--- src/rtl/basketball_game_ctrl.sv ---
// basketball_game_ctrl
// Game-level sequencer that sits above the 24 s shot-clock block. It owns the
// period clock (mm:ss in BCD), the quarter count and the horn, and turns the
// referee's start / whistle / possession pulses into reload and hold requests
// for the shot clock. It also blanks the shot clock when less game time than
// shot time remains.
//
// Ports:
//   clk, rst            system clock, synchronous active-high reset
//   start               one-cycle pulse, start or resume play
//   whistle             one-cycle pulse, stop play (beats start in the same cycle)
//   possession          one-cycle pulse, possession change
//   shot_expired        shot clock alarm level (high = shot clock at 0)
//   shot_h, shot_l      shot clock digits, BCD
//   shot_rst            reload request to the shot clock (high = reload 24)
//   shot_pause          hold request to the shot clock
//   run                 game clock running
//   min_h..sec_l        period clock digits, BCD
//   quarter             current period, 1..NUM_QTR
//   horn                end-of-period / violation horn
//   shot_off            shot clock display should be blanked
module basketball_game_ctrl #(
  parameter int CLK_DIV  = 50000000,
  parameter int QTR_MIN  = 12,
  parameter int NUM_QTR  = 4,
  parameter int HORN_LEN = 8
) (
  input  logic       clk,
  input  logic       rst,
  input  logic       start,
  input  logic       whistle,
  input  logic       possession,
  input  logic       shot_expired,
  input  logic [3:0] shot_h,
  input  logic [3:0] shot_l,
  output logic       shot_rst,
  output logic       shot_pause,
  output logic       run,
  output logic [3:0] min_h,
  output logic [3:0] min_l,
  output logic [3:0] sec_h,
  output logic [3:0] sec_l,
  output logic [2:0] quarter,
  output logic       horn,
  output logic       shot_off
);

  localparam int PW = $clog2(CLK_DIV);
  localparam int HW = $clog2(HORN_LEN + 1);
  localparam logic [PW-1:0] PRESC_MAX   = PW'(CLK_DIV - 1);
  localparam logic [HW-1:0] HORN_RELOAD = HW'(HORN_LEN - 1);
  localparam logic [3:0]    QTR_TENS    = 4'(QTR_MIN / 10);
  localparam logic [3:0]    QTR_ONES    = 4'(QTR_MIN % 10);
  localparam logic [2:0]    LAST_QTR    = 3'(NUM_QTR);

  typedef enum logic [2:0] {
    ST_IDLE,
    ST_RUN,
    ST_STOP,
    ST_BREAK,
    ST_FINAL
  } state_t;

  state_t        state;
  logic [PW-1:0] presc;
  logic [HW-1:0] horn_cnt;

  logic       tick;
  logic       last_sec;
  logic       go;
  logic       poss_ok;
  logic       horn_trig;
  logic [3:0] dec_min_h;
  logic [3:0] dec_min_l;
  logic [3:0] dec_sec_h;
  logic [3:0] dec_sec_l;

  // Decode helpers shared by the FSM and the horn. A whistle in the same
  // cycle as start cancels the start. The BCD decrement borrows digit by
  // digit; it is never applied at 00:00 because the 00:01 tick leaves RUN.
  always_comb begin
    tick      = (presc == PRESC_MAX);
    last_sec  = (min_h == 4'd0) && (min_l == 4'd0) && (sec_h == 4'd0) && (sec_l == 4'd1);
    go        = start && !whistle;
    poss_ok   = possession && ((state == ST_RUN) || (state == ST_STOP) || (state == ST_BREAK));
    horn_trig = (state == ST_RUN) && (shot_expired || (tick && last_sec));

    dec_min_h = min_h;
    dec_min_l = min_l;
    dec_sec_h = sec_h;
    dec_sec_l = sec_l - 4'd1;
    if (sec_l == 4'd0) begin
      dec_sec_l = 4'd9;
      if (sec_h == 4'd0) begin
        dec_sec_h = 4'd5;
        if (min_l == 4'd0) begin
          dec_min_l = 4'd9;
          dec_min_h = min_h - 4'd1;
        end else begin
          dec_min_l = min_l - 4'd1;
        end
      end else begin
        dec_sec_h = sec_h - 4'd1;
      end
    end
  end

  // Game FSM. run / shot_pause / shot_rst are written alongside the state so
  // they change on the same edge as the transition. In RUN the prescaler
  // advances on every edge, including the one that leaves RUN; the period-end
  // tick outranks whistle and shot expiry so only one horn is raised.
  always_ff @(posedge clk) begin
    if (rst) begin
      state      <= ST_IDLE;
      presc      <= '0;
      quarter    <= 3'd1;
      min_h      <= QTR_TENS;
      min_l      <= QTR_ONES;
      sec_h      <= 4'd0;
      sec_l      <= 4'd0;
      run        <= 1'b0;
      shot_pause <= 1'b1;
      shot_rst   <= 1'b1;
    end else begin
      shot_rst <= poss_ok;
      case (state)
        ST_IDLE: begin
          shot_rst <= 1'b1;
          if (go) begin
            state      <= ST_RUN;
            run        <= 1'b1;
            shot_pause <= 1'b0;
            shot_rst   <= 1'b0;
          end
        end

        ST_RUN: begin
          presc <= tick ? '0 : presc + PW'(1);
          if (tick) begin
            min_h <= dec_min_h;
            min_l <= dec_min_l;
            sec_h <= dec_sec_h;
            sec_l <= dec_sec_l;
          end
          if (tick && last_sec) begin
            run        <= 1'b0;
            shot_pause <= 1'b1;
            if (quarter < LAST_QTR) begin
              state <= ST_BREAK;
            end else begin
              state    <= ST_FINAL;
              shot_rst <= 1'b1;
            end
          end else if (whistle || shot_expired) begin
            state      <= ST_STOP;
            run        <= 1'b0;
            shot_pause <= 1'b1;
          end
        end

        // The prescaler is left untouched here so a fractional second survives.
        ST_STOP: begin
          if (go) begin
            state      <= ST_RUN;
            run        <= 1'b1;
            shot_pause <= 1'b0;
          end
        end

        ST_BREAK: begin
          if (go) begin
            state      <= ST_RUN;
            quarter    <= quarter + 3'd1;
            min_h      <= QTR_TENS;
            min_l      <= QTR_ONES;
            sec_h      <= 4'd0;
            sec_l      <= 4'd0;
            presc      <= '0;
            run        <= 1'b1;
            shot_pause <= 1'b0;
            shot_rst   <= 1'b1;
          end
        end

        ST_FINAL: begin
          shot_rst <= 1'b1;
        end

        default: begin
          state <= ST_IDLE;
        end
      endcase
    end
  end

  // Horn timer: horn_cnt holds the cycles still to come after the current
  // one, so a trigger yields exactly HORN_LEN high cycles. A retrigger while
  // sounding simply reloads the count.
  always_ff @(posedge clk) begin
    if (rst) begin
      horn     <= 1'b0;
      horn_cnt <= '0;
    end else if (horn_trig) begin
      horn     <= 1'b1;
      horn_cnt <= HORN_RELOAD;
    end else if (horn_cnt != '0) begin
      horn_cnt <= horn_cnt - HW'(1);
    end else begin
      horn <= 1'b0;
    end
  end

  // Blank the shot clock once the game time left is under the shot time.
  // Concatenated BCD digits compare in the same order as the values.
  always_ff @(posedge clk) begin
    if (rst) begin
      shot_off <= 1'b0;
    end else begin
      shot_off <= (min_h == 4'd0) && (min_l == 4'd0) && ({sec_h, sec_l} < {shot_h, shot_l});
    end
  end

endmodule

--- config.mk ---
export PLATFORM = ihp-sg13g2
export DESIGN_NAME = basketball_game_ctrl
export DESIGN_NICKNAME = d
export VERILOG_FILES = /design/src/rtl/basketball_game_ctrl.sv
export SDC_FILE = /design/constraint.sdc
export NUM_CORES = 1
export LEC_CHECK = 0
export BUFFER_PORTS_ARGS = -buffer_cell sg13g2_buf_2
export CAP_MARGIN = 15
export CORE_MARGIN = 20
export CORE_UTILIZATION = 35
export DETAILED_ROUTE_END_ITERATION = 16
export PLACE_DENSITY = 0.57
export SETUP_SLACK_MARGIN = 0.3
export SLEW_MARGIN = 15
export SYNTH_ARGS = -nofsm -noshare
export SYNTH_HDL_FRONTEND = slang
export SYNTH_SLANG_ARGS = --single-unit
--- constraint.sdc ---
create_clock -name clk -period 2 [get_ports clk]
set_input_delay 0.1 -clock clk [delete_from_list [all_inputs] [get_ports clk]]
set_output_delay 0.1 -clock clk [all_outputs]
set_load 0.1 [all_outputs]
* Word level (Yosys, flattened, before mapping)
Cells that the tools add are included.
** Cells by class
- $add $sub $neg :: 7
- Multipliers :: 0
- Divide/modulo/power cells :: 0
- $lt $le $gt $ge :: 2
- Equal/unequal tests :: 14
- Shift-type cells :: 0
- Mux-type cells :: 45
- Bitwise operators :: 1
- Reduce and logical (&&, ||, !) cells :: 32
** Operators by type and width (count)
- $mux 4 :: 16
- $mux 26 :: 2
- $pmux 26 s2 :: 1
- $pmux 4 s2 :: 4
- $add 26x1->26 const B :: 1
- $eq 26x26->1 const B :: 1
- $sub 4x1->4 const B :: 5
- $mux 3 :: 6
- $logic_not 4->1 :: 4
- $mux 1 :: 12
- $pmux 3 s3 :: 1
- $reduce_and 3->1 :: 3
- $logic_and 1x1->1 :: 8
- $lt 8x8->1 :: 1
- $ne 2x1->1 const B :: 4
- $eq 3x2->1 const B :: 2
- $ne 2x2->1 const B :: 3
- $reduce_and 6->1 :: 1
- $reduce_bool 2->1 :: 3
- $reduce_and 5->1 :: 1
- $eq 4x1->1 const B :: 1
- $logic_or 1x1->1 :: 4
- $pmux 1 s2 :: 2
- $pmux 1 s4 :: 1
- 13 further kinds :: 14
** Storage, ports and cells
- Register bits after elaboration :: 57
- Latch bits :: 0
- RAM bits :: 0
- Memory bits (read-only) :: 0
- Bits of input ports :: 14
- Output and inout port bits :: 24
- Logic and storage cells :: 115
- Memories kept :: 0

* Longest topological paths before layout
Gate-level depths: netlist of the first run.
- Depth in word-level cells :: 8
- Gate-level depth with buffers :: 9
- Gate-level depth less buffers :: 6

* Worst setup path after synthesis of the first run
OpenSTA, ideal clock, no wires.
- Path kind :: register to register
- Start :: reg sec_h[0]
- End :: reg shot_pause
- Library setup time :: 120 ps
- Arrival time :: 1548 ps
- Required time :: 1880 ps
- Path slack :: 331 ps
- Cell stages (with the launch flop) :: 7
- Path buffers :: 0
- Period minus slack after synthesis :: 1669 ps
- Cell sequence :: dfrbpq_1 or4_1 nor4_1 a21oi_1 a221oi_1 a21o_1 a21o_1
** On the way
- Cells in the longest elaborated chain, start to end :: 6
- Elaborated cells on any way between the ends :: 8
- Those cells by class :: eq/ne (1); mux (2); reduce/logical (5)
** RTL lines
- from (decl) :: RTL line 41 : output logic [3:0] sec_h,
- from (signal assigned) :: RTL line 142 : sec_h <= dec_sec_h;
- $logic_not 4->1 (*) :: RTL line 83 : last_sec = (min_h == 4'd0) && (min_l == 4'd0) && (sec_h == 4'd0) && (sec_l == 4'd1);
- $logic_and 1x1->1 (*) (2 in a row) :: RTL line 83
- $logic_and 1x1->1 (*) :: RTL line 145 : if (tick && last_sec) begin
- $ne 3x1->1 (no source line) or $mux 1 (tied branches)
- $reduce_and 3->1 (no source line) or $pmux 1 s2 (tied branches)
- to (signal assigned) :: RTL line 147 : shot_pause <= 1'b1;
- to (signal assigned) :: RTL line 157 : shot_pause <= 1'b1;
- to (signal assigned) :: RTL line 166 : shot_pause <= 1'b0;
- to (decl) :: RTL line 37 : output logic shot_pause,
Every way passes the cells marked *; elsewhere a longest branch is shown, timed or not.
A chain may end at the register's enable or synchronous reset.

* Worst setup path after layout of the first run
- Start :: reg presc[4]
- End :: reg state[2]
** On the way
- Cells in the longest elaborated chain, start to end :: 4
- Elaborated cells on any way between the ends :: 6
- Those cells by class :: eq/ne (2); mux (2); reduce/logical (2)
** RTL lines
- from (decl) :: RTL line 65 : logic [PW-1:0] presc;
- from (signal assigned) :: RTL line 138 : presc <= tick ? '0 : presc + PW'(1);
- $eq 26x26->1 (*) :: RTL line 82 : tick = (presc == PRESC_MAX);
- $logic_and 1x1->1 (*) :: RTL line 145
- $ne 3x1->1 (no source line) or $mux 3 (tied branches)
- $reduce_and 3->1 (no source line) or $pmux 3 s3 (tied branches)
- to (signal assigned) :: RTL line 149 : state <= ST_BREAK;
- to (signal assigned) :: RTL line 151 : state <= ST_FINAL;
- to (signal assigned) :: RTL line 155 : state <= ST_STOP;
- to (decl) :: RTL line 64 : state_t state;
Marked as above.

==> results.toml, run 1 <==
[floorplanning]
fp.dieH_um = 170.3
row_count = 33
core_area_um2 = 16230
initial_core_util = 0.3661
tap_cells = 0
fp.dieW_um = 170.3
io_pins = 38
dieArea_um2 = 29000

[routing]
dr.pass1.iters = 4
ant_nets = 0
via_count = 2965
wl_um = 11640
drc = 0
viasPerCell = 5.702
wl_per_cell_um = 22.39
drtIter0Drc = 102

[status]
violations = "fanout limit"
status = "finished, violations left"

[placement]
portBuffers = 37
dp.cells = 493
dp_hpwl_um = 8904
gp_congestion = 0.4966

[sta]
hold_violations = 0
rsz0062_at_grt = "no"
finClkSkew_ns = 0.005478
setup_violations = 0
period_share = 0.7731
fmax_mhz = 646.7
maxSlewHeadroom = 0.8570
setup_tns_ns = 0
worst_slew_pin_slew_ns = 0.3585
slew_violations = 0
fanout_violations = 1
finalWorstPathRequiredPeriod_ns = 1.546

[grt]
grt-ovfl-total = 0
grt_pass1_vias = 3041
grtUsageTotal = 0.05693
grt_pass1_wl_um = 18760
grt_max_degree = 17
antenna_found_initial = 0

[worst_setup_path]
crit_top_cell = "nand4_1"
crit_type = "flop to flop"
critPathRequiredTime_ns = 2.21
end_kind = "flop"
worstReg2RegStart = "presc[4]"
cp_max_fo = 5
r2r_slack_ns = 0.45
reg2regPathDepth = 6
critPathMaxStageDelay_ns = 0.25
slowest_stage = "nand4_1"
arrival_ns = 1.76
r2r-end = "state[2]"
start_kind = "flop"
critical_path.cell_chain = "nand4_1 > or2_1 > nor4_2 > nand4_1 > o21ai_1 > and3_1"

[layout]
n_antenna_cell = 0
nNetsFinal = 529
syn_to_final_growth_pct = 20.95
nFillCells = 1009
fin_cells = 520
layout-drive-gt1-share = 0.1135

[logic_synthesis]
synthTopCellsByCount = "dfrbpq_1, nor2_1, a21oi_1"
syn_area_um2 = 5940
synth_most_common_cell = "dfrbpq_1"
synth_area_leader_cell = "dfrbpq_1"
yosysSeqAreaShare = 0.4701
synth-main-ff-cell = "dfrbpq_1"
syn_inst = 397
ys_types = 29
synth_top_cells_by_area = "dfrbpq_1, a21oi_1, nor2_1, o21ai_1, nor3_1"
netlist.area_leader.share = 0.4701
yosys_warnings = 1
synth-seq-cells = 57
avgSynthCellArea_um2 = 14.96

[clock_tree]
clock_tree.buffer_depth = 2
clock-sinks = 57
cts_max_level = 4
clk_latency_ns = 0.33
clockRootBuffer = "buf_4"
clk_pin_slew_worst_paths_ns = 0.03
cts_tree = "built"
cts_buffers = 17

[min_path]
min_to = "shot_off"
whs_path_depth = 4
min_path_type = "input port to flop"
min_from = "shot_h[3]"

[power]
peakVddDrop_mv = 2.559
cellPowerDensity_nw_per_um2 = 389.1
p_leak_nw = 588.5

[job]
maxCapViolations = 0
## power by group
| part | internal [W] | total [W] | switching, W |
|---|---|---|---|
| Combinational | 0.0000741 | 0.000236 | 0.000162 |
| Sequential | 0.00158 | 0.00159 | 0.0000171 |
| Clock | 0.000612 | 0.000966 | 0.000354 |
## worst max-delay path by stage
stage               startpoint  cells after the start    endpoint
floorplan             sec_h[0]                      6  shot_pause
global placement      sec_h[1]                      6  shot_pause
detailed placement    sec_h[1]                      6    state[0]
CTS                   presc[4]                      6    state[0]
global route          state[0]                      7    min_h[3]
finish                presc[4]                      6    state[2]
## kinds of logic after synthesis
logic type / after synthesis / share of synthesized area
compound gates: 84 / 0.1341
xor+xnor: 16 / 0.03910
buf+inv: 34 / 0.03574
flops: 57 / 0.4701
mux: 1 / 0.003054
other cells: 1 / 0.001222
simple gates: 204 / 0.3167
## metal layers
| layer | up-vias | GRT usage | wire [um] |
|---|---|---|---|
| Metal3 | 44 | 0.09488 | 5347 |
| Metal2 | 1295 | 0.1371 | 6078 |
| Metal1 | 1624 | - | - |
| Metal5 | - | 0 | 8 |
| Metal4 | 2 | 0.0004756 | 207 |
## critical path, delay by kind of cell (launching register included)
family	cells	cell delay, ns
AO/OA/AOI/OAI	1	0.13
flip-flops	1	0.20
AND/OR/NAND/NOR	5	1.09
## cells in the final DEF, fill, tap and decap left out, types with 6 or more instances in the layout
master / n
xnor2_1: 9
or2_1: 9
nor3_1: 20
nor2_1: 49
xor2_1: 7
nand4_1: 14
buf_8: 16
o21ai_1: 31
dfrbpq_1: 57
buf_2: 38
tiehi: 57
nand2_1: 24
nand3_1: 18
and2_1: 7
nor4_1: 7
inv_1: 27
nand2b_1: 17
a21oi_1: 44
nor2b_1: 12
and3_1: 6
buf_1: 17
## final cells by class
class / count / area, um2 / area share
timing repair buffer: 57 / 499.0 / 0.06944
sequential: 57 / 2792 / 0.3886
tie: 57 / 413.7 / 0.05758
multi-input combinational: 305 / 2941 / 0.4093
clock buffer: 17 / 391.9 / 0.05455
clock inverter: 7 / 38.10 / 0.005303
inverter: 20 / 108.9 / 0.01515
## state kept, by name (all words and copies together) (netlist names), 3 cells and up
name,cells
presc,26
quarter,3
horn_cnt,4
state,3
min_h,4
sec_h,4
min_l,4
sec_l,4
## through the flow
step / cell area, um2 / worst slack (ns) / utilization / hold slack (ns) / power (W)
2_1_floorplan: 6347 / 0.3313 / - / 0.2189 / 0.001776
3_3_place_gp: 6702 / 0.2486 / 0.4131 / 0.2921 / 0.001838
3_5_place_dp: 6702 / 0.2415 / 0.4131 / 0.2786 / 0.001840
4_1_cts: 7160 / 0.3843 / 0.4412 / 0.01593 / 0.002815
5_1_grt: 7185 / 0.3058 / 0.4428 / 0.02282 / 0.002903
6_report: 7185 / 0.4538 / 0.4428 / 0.03379 / 0.002795
## repair_timing
| action | 4_1_cts | 5_1_grt |
|---|---|---|
| pin swaps | 0 | 2 |
| endpoints found under the hold margin | 3 | 0 |
| resized for setup | 1 | 1 |
| hold buffers | 1 | 0 |
| setup endpoints to repair | 4 | 12 |
| setup buffers | 0 | 2 |
Note: power is estimated with default switching activity, not from simulation.
==> inputs of run 2 (changes only) <==
- PLACE_DENSITY: 0.57 -> 0.59
- clock period: 2 -> 1.25 ns (I/O delays scaled with it)
==> run 2 against run 1 <==
  * The flow finishes with violations (fanout limit, setup timing)
  * Non-clock buffer count increased by 134
  * Sequential share of layout area decreased by 7.2 points
  * Clock skew decreased by 0.0016 ns
  * Cell area increased by 25%
  * First-iteration DRC count increased by 42%
  * Sequential power increased by 60%
  * Setup slack got worse by 0.55 ns
  * Critical endpoint is now presc[21]
  * Largest cell class unchanged
==> results.toml, run 2 (synthesized netlist as in run 1, its figures left out) <==
[grt]
grt_pass1_vias = 3588
grt_max_degree = 17
grt_pass1_wl_um = 21780
antenna_found_initial = 0
grt-ovfl-total = 0
grtUsageTotal = 0.06592

[power]
peakVddDrop_mv = 6.717
p_total_w = 0.004721
p_leak_nw = 506.4
cellPowerDensity_nw_per_um2 = 526.7

[clock_tree]
clock_tree.buffer_depth = 2
clk_latency_ns = 0.34
clockRootBuffer = "buf_4"
clk_pin_slew_worst_paths_ns = 0.03
clock-sinks = 57
cts_buffers = 17
cts_max_level = 4
cts_tree = "built"

[routing]
ant_nets = 0
viasPerCell = 5.467
wl_metal4_um = 546
top_layer_used = "Metal4"
metal2Wirelength_um = 7465
drtIter0Drc = 145
via_count = 3619
wl_per_cell_um = 21.24
dr.pass1.iters = 4
dr_wl_metal3_um = 6047
drc = 0
wl_um = 14060

[floorplanning]
fp.dieW_um = 170.3
fp.dieH_um = 170.3
io_pins = 38
row_count = 33
core_area_um2 = 16230
dieArea_um2 = 29000
initial_core_util = 0.3661
tap_cells = 0

[layout]
top_register = "presc"
n_antenna_cell = 0
fin_cells = 662
syn_to_final_growth_pct = 50.89
nFillCells = 927
nNetsFinal = 663
final_core_util = 0.5524
largest_register_ff_count = 26
layout_common_cells = "buf_1, tiehi, buf_2"
layout_commonest_cell = "buf_1"
layout-drive-gt1-share = 0.2825

[placement]
dp.cells = 580
gp_congestion = 0.4807
portBuffers = 37
dp_hpwl_um = 9882
pre_cts_ws_ns = -0.1457

[status]
status = "finished, violations left"
violations = "fanout limit, setup timing"

[worst_setup_path]
cp_max_fo = 5
end_kind = "flop"
r2r-end = "presc[21]"
worstSetupEndpoint = "presc[21]"
start_kind = "flop"
r2r_slack_ns = -0.09
arrival_ns = 1.55
critPathRequiredTime_ns = 1.46
reg2regPathDepth = 9
worstReg2RegStart = "presc[5]"
timing.critical_path.from = "presc[5]"
crit_type = "flop to flop"

[sta]
maxSlewHeadroom = 0.8774
setup_violations = 43
fmax_mhz = 745.5
fanout_violations = 1
finClkSkew_ns = 0.003857
worst_slew_pin_slew_ns = 0.3073
setup_tns_ns = -2.423
hold_violations = 0
period_share = 1.073
finalWorstPathRequiredPeriod_ns = 1.341
setup_ws_ns = -0.09143
rsz0062_at_grt = "yes"
slew_violations = 0

[job]
maxCapViolations = 0

[min_path]
min_path_type = "input port to flop"
## run 2: cell count changes in the layout (fill, tap and decap cells not counted), sizes merged
cell         before  now
dlygate4sd3       1    3
buf              73  213
## run 2: repair_timing
action,4_1_cts,5_1_grt
hold buffers,3,0
endpoints found under the setup margin,64,68
gates resized for setup,62,58
pin swaps,45,34
setup buffers,28,19
endpoints found under the hold margin,4,0
## run 2: worst max-delay path: stages (launching register included)
cell	delay [ns]
dfrbpq_1	0.18
nand4_1	0.14
buf_1	0.12
buf_8	0.09
nor4_2	0.09
buf_2	0.13
and2_2	0.13
nand3_1	0.11
mux2_1	0.17
a21oi_2	0.06
## run 2: final cells by class
type	count	area, um2	area share
flip-flops and latches	57	2836	0.3164
tie cells	57	413.7	0.04615
clock buffers	25	450.0	0.05020
repair buffers	191	1836	0.2049
inverters	20	108.9	0.01215
clock inverters	7	38.10	0.004251
multi-input cells	305	3280	0.3660
## run 2: where the power goes
part | internal (W) | switching (W) | total (W)
clock network | 0.00105 | 0.000614 | 0.00167
registers | 0.00253 | 0.0000217 | 0.00255
logic | 0.000195 | 0.000311 | 0.000506
## run 2: worst min path at each step
| stage | from | endpoint | slack, ns | cells after the start |
|---|---|---|---|---|
| 3_5_place_dp | rst | sec_l[1] | 0.27 | 2 |
| 3_3_place_gp | rst | sec_l[1] | 0.27 | 2 |
| 2_1_floorplan | rst | run | 0.18 | 2 |
| 4_1_cts | shot_h[2] | shot_off | 0.02 | 5 |
| 6_report | shot_h[2] | shot_off | 0.03 | 5 |
| 5_1_grt | shot_h[2] | shot_off | 0.03 | 5 |
## run 2: through the flow
step / area, um2 / hold slack, ns
floorplan: 6512 / 0.1814
global placement: 7466 / 0.2661
detailed placement: 7466 / 0.2668
CTS: 8490 / 0.01840
global route: 8963 / 0.02642
finish: 8963 / 0.03213
## run 2: metal layers
metal / vias up / track usage
Metal5: - / 0
Metal3: 100 / 0.1030
Metal4: 0 / 0
Metal2: 1618 / 0.1684
Metal1: 1901 / -
